===== src/rtl/delayed_io_capture_if.sv =====
// APB register-bus bundle shared by the delayed I/O blocks in the cmd_clk domain.
interface delayed_io_capture_if #(
    parameter int W_OFSET = 8
);
    logic               psel;
    logic               penable;
    logic               pwrite;
    logic [W_OFSET-1:0] paddr;
    logic [31:0]        pwdata;
    logic               pready;
    logic [31:0]        prdata;
    logic               pserr;

    modport master (
        output psel, penable, pwrite, paddr, pwdata,
        input  pready, prdata, pserr
    );

    modport slave (
        input  psel, penable, pwrite, paddr, pwdata,
        output pready, prdata, pserr
    );
endinterface


===== src/rtl/delayed_io_capture.sv =====
// Measures µs latency from an APB arm write to the first qualifying input edge, with timeout.
// Optional input stability filter: define DELAYED_IO_CAPTURE_GLITCH_FILTER_EN.
module delayed_io_capture #(
    parameter int CLK_FREQ   = 19541250,
    parameter int NUM_INPUTS = 4,
    parameter int W_OFSET    = 8
) (
    input  logic                  cmd_clk,
    input  logic                  cmd_rst_n,
    delayed_io_capture_if.slave   apb,
    input  logic [NUM_INPUTS-1:0] i_io_pins,
    output logic                  o_irq
);
    localparam int CYCLES_PER_US = (CLK_FREQ + 999999) / 1000000;
    localparam int PW = (CYCLES_PER_US > 1) ? $clog2(CYCLES_PER_US) : 1;
    localparam logic [PW-1:0] PRESC_MAX = PW'(CYCLES_PER_US - 1);
    localparam logic [7:0] LAT_BASE = 8'h40;

    typedef enum logic {ST_IDLE = 1'b0, ST_ARMED = 1'b1} state_e;

    function automatic logic [31:0] zext(input logic [NUM_INPUTS-1:0] v);
        zext = {{(32-NUM_INPUTS){1'b0}}, v};
    endfunction

    logic                  enable_r, rd_ready_r;
    logic [NUM_INPUTS-1:0] rise_en_r, fall_en_r, irq_mask_r, event_sts_r, timeout_sts_r;
    logic [31:0]           timeout_us_r, prdata_r, rd_data_s;
    logic [NUM_INPUTS-1:0] sync1_r, sync2_r, prev_r, level_s, qual_s, arm_s, armed_s;
    logic [NUM_INPUTS-1:0] ev_set_s, to_set_s, ev_clr_s, to_clr_s;
    logic [PW-1:0]         presc_r;
    logic [7:0]            addr_s;
    logic                  wr_s, rd_acc_s, tick_s, dis_s;
    logic                  wr_ctrl_s, wr_rise_s, wr_fall_s, wr_arm_s, wr_tmo_s, wr_evs_s, wr_tos_s, wr_msk_s;
    state_e                state_r     [NUM_INPUTS];
    state_e                state_nx    [NUM_INPUTS];
    logic [31:0]           elapsed_r   [NUM_INPUTS];
    logic [31:0]           elapsed_nx  [NUM_INPUTS];
    logic [31:0]           latency_r   [NUM_INPUTS];
    logic [31:0]           latency_nx  [NUM_INPUTS];

    assign addr_s   = apb.paddr[7:0];
    assign wr_s     = apb.psel & apb.penable & apb.pwrite;
    assign rd_acc_s = apb.psel & apb.penable & ~apb.pwrite & ~rd_ready_r;
    assign tick_s   = enable_r & (presc_r == PRESC_MAX);
    assign dis_s    = wr_ctrl_s & ~apb.pwdata[0];
    assign arm_s    = (wr_arm_s & enable_r) ? apb.pwdata[NUM_INPUTS-1:0] : {NUM_INPUTS{1'b0}};
    assign ev_clr_s = wr_evs_s ? apb.pwdata[NUM_INPUTS-1:0] : {NUM_INPUTS{1'b0}};
    assign to_clr_s = wr_tos_s ? apb.pwdata[NUM_INPUTS-1:0] : {NUM_INPUTS{1'b0}};
    assign qual_s   = (level_s & ~prev_r & rise_en_r) | (~level_s & prev_r & fall_en_r);

    assign apb.pready = wr_s | rd_ready_r;
    assign apb.prdata = prdata_r;
    assign apb.pserr  = 1'b0;
    assign o_irq      = |((event_sts_r | timeout_sts_r) & irq_mask_r);

    // Write-strobe decode
    always_comb begin
        {wr_ctrl_s, wr_rise_s, wr_fall_s, wr_arm_s, wr_tmo_s, wr_evs_s, wr_tos_s, wr_msk_s} = 8'h00;
        if (wr_s) begin
            case (addr_s)
                8'h00:   wr_ctrl_s = 1'b1;
                8'h04:   wr_rise_s = 1'b1;
                8'h08:   wr_fall_s = 1'b1;
                8'h0C:   wr_arm_s  = 1'b1;
                8'h10:   wr_tmo_s  = 1'b1;
                8'h14:   wr_evs_s  = 1'b1;
                8'h18:   wr_tos_s  = 1'b1;
                8'h24:   wr_msk_s  = 1'b1;
                default: wr_ctrl_s = 1'b0;
            endcase
        end else begin
            wr_ctrl_s = 1'b0;
        end
    end

    // Input synchroniser and edge-detect history
    always_ff @(posedge cmd_clk or negedge cmd_rst_n) begin
        if (!cmd_rst_n) begin
            sync1_r <= {NUM_INPUTS{1'b0}};
            sync2_r <= {NUM_INPUTS{1'b0}};
            prev_r  <= {NUM_INPUTS{1'b0}};
        end else begin
            sync1_r <= i_io_pins;
            sync2_r <= sync1_r;
            prev_r  <= level_s;
        end
    end

`ifdef DELAYED_IO_CAPTURE_GLITCH_FILTER_EN
    logic [3:0]            hist_r [NUM_INPUTS];
    logic [NUM_INPUTS-1:0] filt_r;

    // Accept a new level only after four equal synchronised samples
    always_ff @(posedge cmd_clk or negedge cmd_rst_n) begin
        if (!cmd_rst_n) begin
            for (int i = 0; i < NUM_INPUTS; i++) hist_r[i] <= 4'h0;
            filt_r <= {NUM_INPUTS{1'b0}};
        end else begin
            for (int i = 0; i < NUM_INPUTS; i++) begin
                hist_r[i] <= {hist_r[i][2:0], sync2_r[i]};
                if (hist_r[i] == 4'hF)      filt_r[i] <= 1'b1;
                else if (hist_r[i] == 4'h0) filt_r[i] <= 1'b0;
                else                        filt_r[i] <= filt_r[i];
            end
        end
    end
    assign level_s = filt_r;
`else
    assign level_s = sync2_r;
`endif

    // Microsecond prescaler, parked at zero while disabled
    always_ff @(posedge cmd_clk or negedge cmd_rst_n) begin
        if (!cmd_rst_n)                 presc_r <= {PW{1'b0}};
        else if (!enable_r)             presc_r <= {PW{1'b0}};
        else if (presc_r == PRESC_MAX)  presc_r <= {PW{1'b0}};
        else                            presc_r <= presc_r + {{(PW-1){1'b0}}, 1'b1};
    end

    // Per-input FSM next state: disable > arm > edge > timeout > count
    always_comb begin
        ev_set_s = {NUM_INPUTS{1'b0}};
        to_set_s = {NUM_INPUTS{1'b0}};
        for (int i = 0; i < NUM_INPUTS; i++) begin
            state_nx[i]   = state_r[i];
            elapsed_nx[i] = elapsed_r[i];
            latency_nx[i] = latency_r[i];
            if (dis_s) begin
                state_nx[i] = ST_IDLE;
            end else if (arm_s[i]) begin
                state_nx[i]   = ST_ARMED;
                elapsed_nx[i] = 32'd0;
            end else if (state_r[i] == ST_ARMED) begin
                if (qual_s[i]) begin
                    state_nx[i]   = ST_IDLE;
                    latency_nx[i] = elapsed_r[i];
                    ev_set_s[i]   = 1'b1;
                end else if ((timeout_us_r != 32'd0) && (elapsed_r[i] == timeout_us_r)) begin
                    state_nx[i]   = ST_IDLE;
                    latency_nx[i] = timeout_us_r;
                    to_set_s[i]   = 1'b1;
                end else if (tick_s && (elapsed_r[i] != 32'hFFFF_FFFF)) begin
                    elapsed_nx[i] = elapsed_r[i] + 32'd1;
                end else begin
                    elapsed_nx[i] = elapsed_r[i];
                end
            end else begin
                state_nx[i] = ST_IDLE;
            end
        end
    end

    // Per-input FSM state, elapsed and latency registers
    always_ff @(posedge cmd_clk or negedge cmd_rst_n) begin
        if (!cmd_rst_n) begin
            for (int i = 0; i < NUM_INPUTS; i++) begin
                state_r[i]   <= ST_IDLE;
                elapsed_r[i] <= 32'd0;
                latency_r[i] <= 32'd0;
            end
        end else begin
            for (int i = 0; i < NUM_INPUTS; i++) begin
                state_r[i]   <= state_nx[i];
                elapsed_r[i] <= elapsed_nx[i];
                latency_r[i] <= latency_nx[i];
            end
        end
    end

    // Configuration and status registers; hardware set wins over W1C
    always_ff @(posedge cmd_clk or negedge cmd_rst_n) begin
        if (!cmd_rst_n) begin
            enable_r      <= 1'b0;
            rise_en_r     <= {NUM_INPUTS{1'b0}};
            fall_en_r     <= {NUM_INPUTS{1'b0}};
            irq_mask_r    <= {NUM_INPUTS{1'b0}};
            timeout_us_r  <= 32'd1000;
            event_sts_r   <= {NUM_INPUTS{1'b0}};
            timeout_sts_r <= {NUM_INPUTS{1'b0}};
        end else begin
            if (wr_ctrl_s) enable_r     <= apb.pwdata[0];
            if (wr_rise_s) rise_en_r    <= apb.pwdata[NUM_INPUTS-1:0];
            if (wr_fall_s) fall_en_r    <= apb.pwdata[NUM_INPUTS-1:0];
            if (wr_msk_s)  irq_mask_r   <= apb.pwdata[NUM_INPUTS-1:0];
            if (wr_tmo_s)  timeout_us_r <= apb.pwdata;
            event_sts_r   <= (event_sts_r & ~ev_clr_s) | ev_set_s;
            timeout_sts_r <= (timeout_sts_r & ~to_clr_s) | to_set_s;
        end
    end

    // Read data mux
    always_comb begin
        for (int i = 0; i < NUM_INPUTS; i++) armed_s[i] = (state_r[i] == ST_ARMED);
        rd_data_s = 32'hBADA_DD12;
        case (addr_s)
            8'h00:   rd_data_s = {31'd0, enable_r};
            8'h04:   rd_data_s = zext(rise_en_r);
            8'h08:   rd_data_s = zext(fall_en_r);
            8'h0C:   rd_data_s = 32'd0;
            8'h10:   rd_data_s = timeout_us_r;
            8'h14:   rd_data_s = zext(event_sts_r);
            8'h18:   rd_data_s = zext(timeout_sts_r);
            8'h1C:   rd_data_s = zext(armed_s);
            8'h20:   rd_data_s = zext(level_s);
            8'h24:   rd_data_s = zext(irq_mask_r);
            8'hF8:   rd_data_s = 32'(CYCLES_PER_US);
            default: begin
                for (int i = 0; i < NUM_INPUTS; i++) begin
                    if (addr_s == LAT_BASE + 8'(4 * i)) rd_data_s = latency_r[i];
                end
            end
        endcase
    end

    // Registered read response: one extra access cycle per read
    always_ff @(posedge cmd_clk or negedge cmd_rst_n) begin
        if (!cmd_rst_n) begin
            rd_ready_r <= 1'b0;
            prdata_r   <= 32'd0;
        end else if (rd_ready_r) begin
            rd_ready_r <= 1'b0;
        end else if (rd_acc_s) begin
            rd_ready_r <= 1'b1;
            prdata_r   <= rd_data_s;
        end else begin
            rd_ready_r <= 1'b0;
        end
    end
endmodule


===== src/flat_wrapper.sv =====
// flat-port wrapper written by rule: the top's interface ports become plain ports
module delayed_io_capture_flat 
#(
    parameter int CLK_FREQ   = 19541250,
    parameter int NUM_INPUTS = 4,
    parameter int W_OFSET    = 8
)
  (cmd_clk, cmd_rst_n, i_io_pins, o_irq, apb_psel, apb_penable, apb_pwrite, apb_paddr, apb_pwdata, apb_pready, apb_prdata, apb_pserr);
  delayed_io_capture_if #(.W_OFSET(W_OFSET)) apb_i ();
  input  logic cmd_clk;
  input  logic cmd_rst_n;
  input  logic [NUM_INPUTS-1:0] i_io_pins;
  output logic o_irq;
  input wire logic [$bits(apb_i.psel)-1:0] apb_psel;
  input wire logic [$bits(apb_i.penable)-1:0] apb_penable;
  input wire logic [$bits(apb_i.pwrite)-1:0] apb_pwrite;
  input wire logic [$bits(apb_i.paddr)-1:0] apb_paddr;
  input wire logic [$bits(apb_i.pwdata)-1:0] apb_pwdata;
  output wire logic [$bits(apb_i.pready)-1:0] apb_pready;
  output wire logic [$bits(apb_i.prdata)-1:0] apb_prdata;
  output wire logic [$bits(apb_i.pserr)-1:0] apb_pserr;
  assign apb_i.psel = apb_psel;
  assign apb_i.penable = apb_penable;
  assign apb_i.pwrite = apb_pwrite;
  assign apb_i.paddr = apb_paddr;
  assign apb_i.pwdata = apb_pwdata;
  assign apb_pready = apb_i.pready;
  assign apb_prdata = apb_i.prdata;
  assign apb_pserr = apb_i.pserr;
  delayed_io_capture #(.CLK_FREQ(CLK_FREQ), .NUM_INPUTS(NUM_INPUTS), .W_OFSET(W_OFSET)) u_core (.cmd_clk(cmd_clk), .cmd_rst_n(cmd_rst_n), .apb(apb_i), .i_io_pins(i_io_pins), .o_irq(o_irq));
endmodule

===== config.mk =====
export PLATFORM = asap7
export DESIGN_NAME = delayed_io_capture_flat
export DESIGN_NICKNAME = d
export VERILOG_FILES = /design/src/rtl/delayed_io_capture_if.sv /design/src/rtl/delayed_io_capture.sv /design/src/flat_wrapper.sv
export SDC_FILE = /design/constraint.sdc
export NUM_CORES = 1
export LEC_CHECK = 0
export BUFFER_PORTS_ARGS = -buffer_cell BUFx2_ASAP7_75t_R
export CAP_MARGIN = 30
export CELL_PAD_IN_SITES_DETAIL_PLACEMENT = 0
export CELL_PAD_IN_SITES_GLOBAL_PLACEMENT = 1
export CORE_ASPECT_RATIO = 0.5
export CORE_MARGIN = 1
export CORE_UTILIZATION = 46
export CORNER = TC
export DETAILED_ROUTE_END_ITERATION = 10
export GPL_TIMING_DRIVEN = 0
export PLACE_DENSITY = 0.79
export SYNTH_ARGS = -nofsm -noshare
export SYNTH_HDL_FRONTEND = slang
export SYNTH_SLANG_ARGS = --single-unit
export TNS_END_PERCENT = 20

===== constraint.sdc =====
# times in ps, capacitances in fF
create_clock -name cmd_clk -period 470 [get_ports cmd_clk]
set_input_delay 141 -clock cmd_clk [delete_from_list [all_inputs] [get_ports cmd_clk]]
set_output_delay 141 -clock cmd_clk [all_outputs]
set_load 1 [all_outputs]

==> impl_metrics.yaml, run 1 <==
run:
  cap_violations: 0
power_and_ir_drop:
  total_leakage_power_nw: 327
  power_density_nw_per_um2: 4570
  max-vdd-ir-drop_uv: 2590
worst_setup_path:
  critPathArrivalTime_ps: 540
  endpoint_kind: "flop"
  crit_type: "reg2reg"
  startpoint_type: "flop"
  crit_path_max_fanout: 10
  required_ps: 544
logic_synthesis:
  synth_compound_area_frac: 0.246
  synth_comb_area_leader: "compound AO/OA/AOI/OAI gates"
  synth_simple_gate_area_frac: 0.207
  syn_area_um2: 336
  ys_warn_count: 1
  synthFlopType: "DFFASRHQNx1"
  synthTopCellsByArea: "DFFASRHQNx1 41%, AO21x1 7.8%, XOR2x2 4.1%"
  synth_seq_cells: 363
  syn_avg_cell_area_um2: 0.138
  yosys-top-cells-count: "363 x DFFASRHQNx1, 298 x AO21x1, 258 x INVx1, 182 x BUFx2, 125 x OR3x1"
  synth_top_cell_by_area: "DFFASRHQNx1"
  synthCells: 2430
  yosysMostFrequentCell: "DFFASRHQNx1"
  ys_seq_area_frac: 0.409
  async_flop_share: 1.00
  synthDistinctLibCells: 39
  synthAdderAreaFrac: 0
  synth_xor_area_frac: 0.0610
  synth_top_area_frac: 0.409
floorplanning:
  core_area_um2: 722
  io_pins: 84
  dieArea_um2: 850
  die_h_um: 21.1
  fp-row-count: 70
  start_util: 0.466
  dieWidth_um: 40.2
sta:
  fmax_mhz: 2150
  slew_headroom: 0.217
  fin_worst_skew_ps: 11.0
  worst_pin_slew_ps: 251
  setup_viol: 0
  period_minus_slack_ps: 466
  setup_slack_ps: 4.36
  report.final.hold_viol_count: 0
  fin_crit_sh: 0.991
  drv_slew: 0
  rsz0062_at_grt: "yes"
routing:
  via_count: 26800
  wire_per_inst_um: 3.25
  drc: 0
  drt-vias-per-instance: 8.64
  routed_wl_mm: 10.1
  antenna_left: 0
  firstDrtPassIters: 5
  drt_iter0_markers: 840
place:
  place_inst: 3053
  gp_congestion: 0.629
  pre_cts_slack_ps: -88.6
  place_hpwl_mm: 7.62
  port_buffers: 81
final_layout:
  nets: 2957
  antenna_cells: 0
  drive_above_1_share: 0.254
  final_cells: 3097
  syn_to_final_growth_pct: 11.3
cts:
  path_clk_slew_ps: 18
  cts_sinks: 363
  clock_path_buffers: 3
  root_buffer: "BUFx8"
  cts_tree: "built"
  cts_made_buffers: 20
  htreeDepth: 1
  insertion_delay_ps: 97
status:
  status: "complete, no violations"
grt:
  grt_pass1_vias: 22200
  grt_overflow: 0
  grt_max_degree: 99
  grt_usage: 0.138
  grt_pass1_wl_mm: 14.3
hold_path:
  hold_path.class: "reg2reg"
-- final timing paths --
path | from | slack (ps) | to | cells past startpoint
min in group asynchronous | cmd_rst_n | 51 | u_core.elapsed_r[112] | 1
worst max-delay path | u_core.timeout_us_r[11] | 4 | u_core.latency_r[14] | 10
worst min-delay path | u_core.sync1_r[0] | 46 | u_core.level_s[0] | 1
max in group asynchronous | cmd_rst_n | 144 | u_core.timeout_us_r[5] | 3
worst min register to register | u_core.sync1_r[0] | 46 | u_core.level_s[0] | 1
worst max register to register | u_core.timeout_us_r[11] | 4 | u_core.latency_r[14] | 10
-- worst max-delay path, stage by stage (launching register included) --
cell	delay, ps
DFFASRHQNx1	66
BUFx2	54
AND4x1	34
AND2x2	22
AND4x1	36
OR4x2	67
AO21x1	28
BUFx2	34
BUFx2	44
AOI211x1	29
AO21x1	24
-- metal layers --
layer  vias up  track usage  routed length [um]
M3        2208        0.251                4490
M7           -            0                   0
M6           0            0                  16
M4         242       0.0455                1470
M2       15200        0.356                3760
M5           2       0.0298                 347
M1        9103            -                   -
-- state kept, by name (all words and copies together) (netlist names), 4 cells and up --
name                  cells
u_core.fall_en_r          4
u_core.sync1_r            4
u_core.elapsed_r        128
u_core.rise_en_r          4
u_core.armed_s            4
u_core.timeout_us_r      32
u_core.presc_r            5
u_core.event_sts_r        4
u_core.prev_r             4
u_core.irq_mask_r         4
u_core.apb.prdata        32
u_core.latency_r        128
u_core.level_s            4
u_core.timeout_sts_r      4
-- stage by stage --
stage	power, mW	area, um2	hold WS (ps)	util	TNS, ps
after floorplan	0.978	352	46.6	-	0
final	1.71	374	46.2	0.519	0
after CTS	1.71	373	42.7	0.517	0
after global routing	1.75	374	39.3	0.519	-0.220
after detailed placement	1.05	365	47.4	0.506	-13912
after global placement	1.06	363	47.0	0.503	-143944
-- kinds of logic after synthesis --
logic type / count (synthesis)
compound gates: 733
flops: 363
other cells: 2
buf+inv: 451
xor+xnor: 128
simple gates: 753
-- report_power, final --
part | switching, mW | leakage [nW] | total, mW | internal, mW
clock | 0.326 | 12.3 | 0.675 | 0.349
sequential | 0.0331 | 68.6 | 0.802 | 0.769
combinational | 0.141 | 246 | 0.236 | 0.0948
-- cell usage in the layout (no fill, tap or decap), drive strengths merged, types with 20 or more instances in the layout --
cell       Yosys  final
AND2         100    100
AND4          83     83
OAI21         80     80
OR5           21     21
AO21         298    298
XOR2          86     86
OA22          20     20
INV          258    262
OR2           36     36
AOI21         92     92
BUF          193    318
AOI211        58     58
TIEHI          1    363
OA21          75     75
OR3          125    125
OR4           68     68
DFFASRHQN    363    363
AO221         24     24
OA211         27     27
AND3         116    116
XNOR2         42     42
NOR2         103    103
NAND2         81     81
-- area by class of cell --
type | instances | area [um2]
Buffer | 193 | 14.8
Tap cell | 176 | 5.13
Timing Repair Buffer | 94 | 8.54
Multi-Input combinational cell | 1614 | 173
Tie cell | 364 | 15.9
Inverter | 258 | 11.3
Fill cell | 3861 | 347
Clock inverter | 4 | 0.306
Sequential cell | 363 | 138
Clock buffer | 31 | 7.83
-- timing repair --
action                     4_1_cts  5_1_grt
setup endpoints to repair       34       85
pin swaps                        0        2
setup buffers                    2        7
hold buffers                     0        0
gates resized for setup          2       18
Note: power is estimated with default switching activity, not from simulation.
==> inputs of run 2 (changes only) <==
ABC_AREA = 1   (was not set)
PLACE_DENSITY = 0.8   (was 0.79)
==> run 2 against run 1 <==
Against the previous run: cell area rose by 15%; register-to-register slack improved by 12 ps; routed wire length rose by 15%; clock power rose by 2%; total power fell by 3.8%; clock skew rose by 3.3 ps; core utilization fell by 1.0 points; critical path type unchanged.
==> impl_metrics.yaml, run 2 <==
final_layout:
  layout_common_cells: "418 x NOR2x1, 390 x OAI21x1, 372 x NAND2x1"
  nets: 3524
  syn_to_final_growth_pct: 9.49
  final_area_um2: 432
  fin_util: 0.509
  antenna_cells: 0
  biggestRegsByFlops: "u_core.elapsed_r (128), u_core.latency_r (128)"
  drive_above_1_share: 0.184
  final_common_cell: "NOR2x1"
worst_setup_path:
  crit_type: "reg2reg"
  slowest_delay_ps: 82
  critPathArrivalTime_ps: 526
  crit_chain: "BUFx3, NAND2x1, NOR2x1, NAND2x1, NOR2x1, NAND2x1, NAND3x1, OAI21x1, AND2x2, BUFx4f, BUFx6f, NAND2x1, OAI21x1"
  crit_start: "u_core.timeout_us_r[26]"
  crit_path_max_fanout: 10
  path_buf_inv: 3
  cp_slowest_cell: "DFFASRHQNx1"
  endpoint_kind: "flop"
  crit_path_frequent_cell: "NAND2x1"
  r2r_start: "u_core.timeout_us_r[26]"
  startpoint_type: "flop"
  required_ps: 542
  path_delay_family: "simple AND/OR/NAND/NOR gates"
grt:
  grt_max_degree: 88
  grt_pass1_wl_mm: 16.3
  grt_usage: 0.138
  grt_overflow: 0
  grt_pass1_vias: 25000
hold_path:
  hp-start: "i_io_pins[1]"
  hold_path.class: "in2reg"
sta:
  fin_worst_skew_ps: 14.4
  setup_viol: 0
  slew_headroom: 0.352
  rsz0062_at_grt: "no"
  period_minus_slack_ps: 454
  fin_crit_sh: 0.966
  drv_slew: 0
  fmax_mhz: 2200
  report.final.hold_viol_count: 0
  setup_slack_ps: 16.0
  worst_pin_slew_ps: 207
  hold_ws_ps: 41.4
cts:
  insertion_delay_ps: 102
  cts_made_buffers: 20
  postCtsSetupBuffers: 0
  hold_buffers: 0
  ctsResizeCount: 0
  root_buffer: "BUFx8"
  cts_tree: "built"
  clock_path_buffers: 3
  cts_sinks: 363
  htreeDepth: 1
  path_clk_slew_ps: 20
logic_synthesis:
  ys_seq_area_frac: 0.349
  ys_warn_count: 1
  synthFlopType: "DFFASRHQNx1"
  syn_avg_cell_area_um2: 0.131
  yosys-top-cells-count: "418 x NOR2x1, 390 x OAI21x1, 372 x NAND2x1, 363 x DFFASRHQNx1, 319 x INVx1"
  synth_top_cell_by_area: "DFFASRHQNx1"
  synth_seq_cells: 363
  synthCells: 3008
  synthTopCellsByArea: "DFFASRHQNx1 35%, OAI21x1 12%, NOR2x1 9.3%"
  synthDistinctLibCells: 41
  yosysMostFrequentCell: "NOR2x1"
  async_flop_share: 1.00
  synth_top_area_frac: 0.349
  syn_area_um2: 394
power_and_ir_drop:
  power_density_nw_per_um2: 3820
  max-vdd-ir-drop_uv: 3000
  total_leakage_power_nw: 368
  total_power_mw: 1.65
place:
  gp_congestion: 0.656
  pre_cts_slack_ps: -59.0
  port_buffers: 79
  place_area_um2: 423
  place_hpwl_mm: 8.96
floorplanning:
  io_pins: 84
  start_util: 0.465
  dieArea_um2: 985
  die_h_um: 22.7
  fp-row-count: 76
  dieWidth_um: 43.4
  core_area_um2: 849
status:
  status: "complete, no violations"
routing:
  drt-vias-per-instance: 8.05
  drc: 0
  routed_wl_mm: 11.6
  wire_per_inst_um: 3.15
  antenna_left: 0
  firstDrtPassIters: 5
  drt_iter0_markers: 621
  via_count: 29600
run:
  cap_violations: 0
[run 2: cell count changes after synthesis, moves of 69 or more]
cell	before	now
NOR2x1	103	418
OAI21x1	80	390
NAND2x1	81	372
NAND3x1	3	101
BUFx2	182	104
OR3x1	125	51
AO21x1	298	227
AND4x1	83	14
[run 2: path summary, 6_finish.rpt]
kind / endpoint / slack [ps] / cells after the start
worst max-delay path: u_core.latency_r[90] / 16 / 13
worst min-delay path: u_core.sync1_r[1] / 41 / 1
worst max register to register: u_core.latency_r[90] / 16 / 13
worst min register to register: u_core.level_s[1] / 46 / 1
max in group asynchronous: u_core.timeout_us_r[7] / 48 / 5
min in group asynchronous: u_core.elapsed_r[122] / 43 / 1
[run 2: cell families after synthesis]
kind of cell | share of synthesized area
simple gates | 0.285
compound gates | 0.227
buf+inv | 0.0783
flops | 0.349
xor+xnor | 0.0610
other cells | 0.000222
[run 2: area by class of cell]
cell class / instances / area (um2)
Buffer: 191 / 16.3
Clock buffer: 29 / 7.44
Clock inverter: 7 / 0.977
Fill cell: 4442 / 417
Inverter: 329 / 14.6
Multi-Input combinational cell: 2123 / 226
Sequential cell: 363 / 138
Tap cell: 191 / 5.57
Tie cell: 364 / 15.9
Timing Repair Buffer: 83 / 7.61
[run 2: metal layers]
metal	GRT usage	vias up	wire, um
M1	-	10300	-
M7	0	-	0
M2	0.344	16700	4320
M6	0.000985	2	11
M5	0.0217	8	300
M4	0.0552	235	1770
M3	0.260	2345	5200
[run 2: where the power goes]
| group | total, mW | switching (mW) | internal, mW |
|---|---|---|---|
| clock | 0.690 | 0.351 | 0.340 |
| combinational | 0.293 | 0.189 | 0.104 |
| sequential | 0.664 | 0.0195 | 0.645 |
| total | 1.65 | 0.559 | 1.09 |
[run 2: per-stage QoR]
step / TNS, ps / cells
3_3_place_gp: -144163 / 3640
5_1_grt: 0 / 3680
6_report: 0 / 3680
2_1_floorplan: 0 / 3370
3_5_place_dp: -8204 / 3644
4_1_cts: 0 / 3680
==> inputs of run 3 (changes only) <==
SETUP_SLACK_MARGIN = 20.0   (was not set)
==> run 3 against run 2 <==
Against the previous run: core utilization barely moved; via count fell by 0.14%; first-iteration DRC count fell by 10%; sequential share of layout area barely moved; total power fell by 0.12%; maximum frequency rose by 3.1%; count of clock-buffer cells in the layout did not move; global-route usage barely moved; routed wire length fell by 0.15%; final cell count barely moved; non-clock buffer count rose by 2; critical path type unchanged.
==> impl_metrics.yaml, run 3 (synthesis results as in run 2) <==
grt:
  gr-usage-m4: 0.0553
  globalRoutem3Util: 0.260
  grt_pass1_vias: 25000
  grt_max_degree: 88
  grtUsagem2: 0.344
  grt_usage: 0.138
  grt_overflow: 0
  grt_pass1_wl_mm: 16.3
  grt-busiest-layer: "M2"
cts:
  path_clk_slew_ps: 20
  cts_tree: "built"
  htreeDepth: 1
  clock_path_buffers: 3
  cts_sinks: 363
  hold_buffers: 0
  root_buffer: "BUFx8"
  insertion_delay_ps: 100
  cts_made_buffers: 20
place:
  port_buffers: 79
  place_hpwl_mm: 8.96
  place_area_um2: 423
  gp_congestion: 0.656
sta:
  report.final.hold_viol_count: 0
  rsz0062_at_grt: "no"
  slew_headroom: 0.333
  drv_slew: 0
  worst_pin_slew_ps: 213
  period_minus_slack_ps: 440
  hold_ws_ps: 41.2
  setup_viol: 0
  fin_crit_sh: 0.937
  fin_worst_skew_ps: 12.9
  fmax_mhz: 2270
worst_setup_path:
  path_buf_inv: 3
  required_ps: 543
  crit_path_frequent_cell: "NAND2x1"
  critPathArrivalTime_ps: 513
  slowest_delay_ps: 69
  crit_path_max_fanout: 10
  crit_type: "reg2reg"
  startpoint_type: "flop"
  endpoint_kind: "flop"
  path_delay_family: "simple AND/OR/NAND/NOR gates"
  cp_slowest_cell: "DFFASRHQNx1"
  crit_chain: "BUFx3, NAND2x1, NOR2x1, NAND2x1, NOR2x1, NAND2x1, NAND3x1, OAI21x1, AND2x2, BUFx4f, BUFx6f, NAND2x1, OAI21x1"
status:
  status: "complete, no violations"
routing:
  wire_per_inst_um: 3.15
  drc: 0
  drt_iter0_markers: 557
  routed_wl_mm: 11.6
  via_count: 29600
  drt-vias-per-instance: 8.03
  antenna_left: 0
  firstDrtPassIters: 4
hold_path:
  hold_path.class: "in2reg"
floorplanning:
  dieWidth_um: 43.4
  die_h_um: 22.7
  io_pins: 84
  fp-row-count: 76
  core_area_um2: 849
  start_util: 0.465
  dieArea_um2: 985
final_layout:
  biggestRegsByFlops: "u_core.elapsed_r (128), u_core.latency_r (128)"
  layout_common_cells: "418 x NOR2x1, 390 x OAI21x1, 371 x NAND2x1"
  final_common_cell: "NOR2x1"
  drive_above_1_share: 0.185
  antenna_cells: 0
  nets: 3526
  syn_to_final_growth_pct: 9.56
  fillCellCount: 4446
  final_area_um2: 432
power_and_ir_drop:
  max-vdd-ir-drop_uv: 2970
  total_power_mw: 1.65
  power_density_nw_per_um2: 3810
  total_leakage_power_nw: 368
run:
  cap_violations: 0
[run 3: cell types whose count changed in the layout (fill, tap and decap cells not counted), sizes merged]
cell,delta
BUF,+2
[run 3: worst paths after layout]
kind | startpoint | end | slack [ps] | depth (start not counted)
min reg2reg | u_core.sync1_r[1] | u_core.level_s[1] | 47 | 1
min | i_io_pins[1] | u_core.sync1_r[1] | 41 | 1
max reg2reg | u_core.timeout_us_r[29] | u_core.latency_r[90] | 30 | 13
max in group asynchronous | cmd_rst_n | u_core.timeout_us_r[7] | 34 | 5
max | u_core.timeout_us_r[29] | u_core.latency_r[90] | 30 | 13
min in group asynchronous | cmd_rst_n | u_core.elapsed_r[122] | 45 | 1
[run 3: metrics by stage]
| step | instances | TNS [ps] | util | worst slack, ps |
|---|---|---|---|---|
| after global routing | 3682 | 0 | 0.509 | 21.0 |
| after CTS | 3681 | 0 | 0.509 | 23.9 |
| after global placement | 3640 | -144163 | 0.497 | -724 |
| after detailed placement | 3644 | -8204 | 0.499 | -59.0 |
| final | 3682 | 0 | 0.509 | 29.8 |
| after floorplan | 3370 | 0 | - | 41.2 |
[run 3: what timing repair did]
| action | 4_1_cts | 5_1_grt |
|---|---|---|
| endpoints found under the setup margin | 30 | 146 |
| gates resized for setup | 1 | 2 |
| setup buffers | 1 | 1 |
| pin swaps | 0 | 0 |
[run 3: power by group]
group	leakage, nW	total [mW]	switching (mW)	internal, mW
Sequential	59.5	0.664	0.0193	0.645
Combinational	296	0.294	0.189	0.104
Clock	12.5	0.689	0.349	0.340
[run 3: layout make-up]
| cell class | count | area, um2 | share of cell area |
|---|---|---|---|
| multi-input cells | 2123 | 226 | 0.523 |
| flip-flops and latches | 363 | 138 | 0.319 |
| plain buffers | 191 | 16.3 | 0.0378 |
| tie cells | 364 | 15.9 | 0.0369 |
| inverters | 329 | 14.6 | 0.0338 |
| repair buffers | 85 | 7.79 | 0.0180 |
| clock buffers | 29 | 7.44 | 0.0172 |
| well taps | 191 | 5.57 | 0.0129 |
| clock inverters | 7 | 0.977 | 0.00226 |
[run 3: routing by layer]
metal / part of all wire / routed length (um) / vias up
M1: - / - / 10300
M2: 0.37 / 4320 / 16700
M3: 0.45 / 5180 / 2327
M4: 0.15 / 1760 / 231
M5: 0.026 / 304 / 14
M6: 0.0013 / 15 / 0
M7: 0 / 0 / -
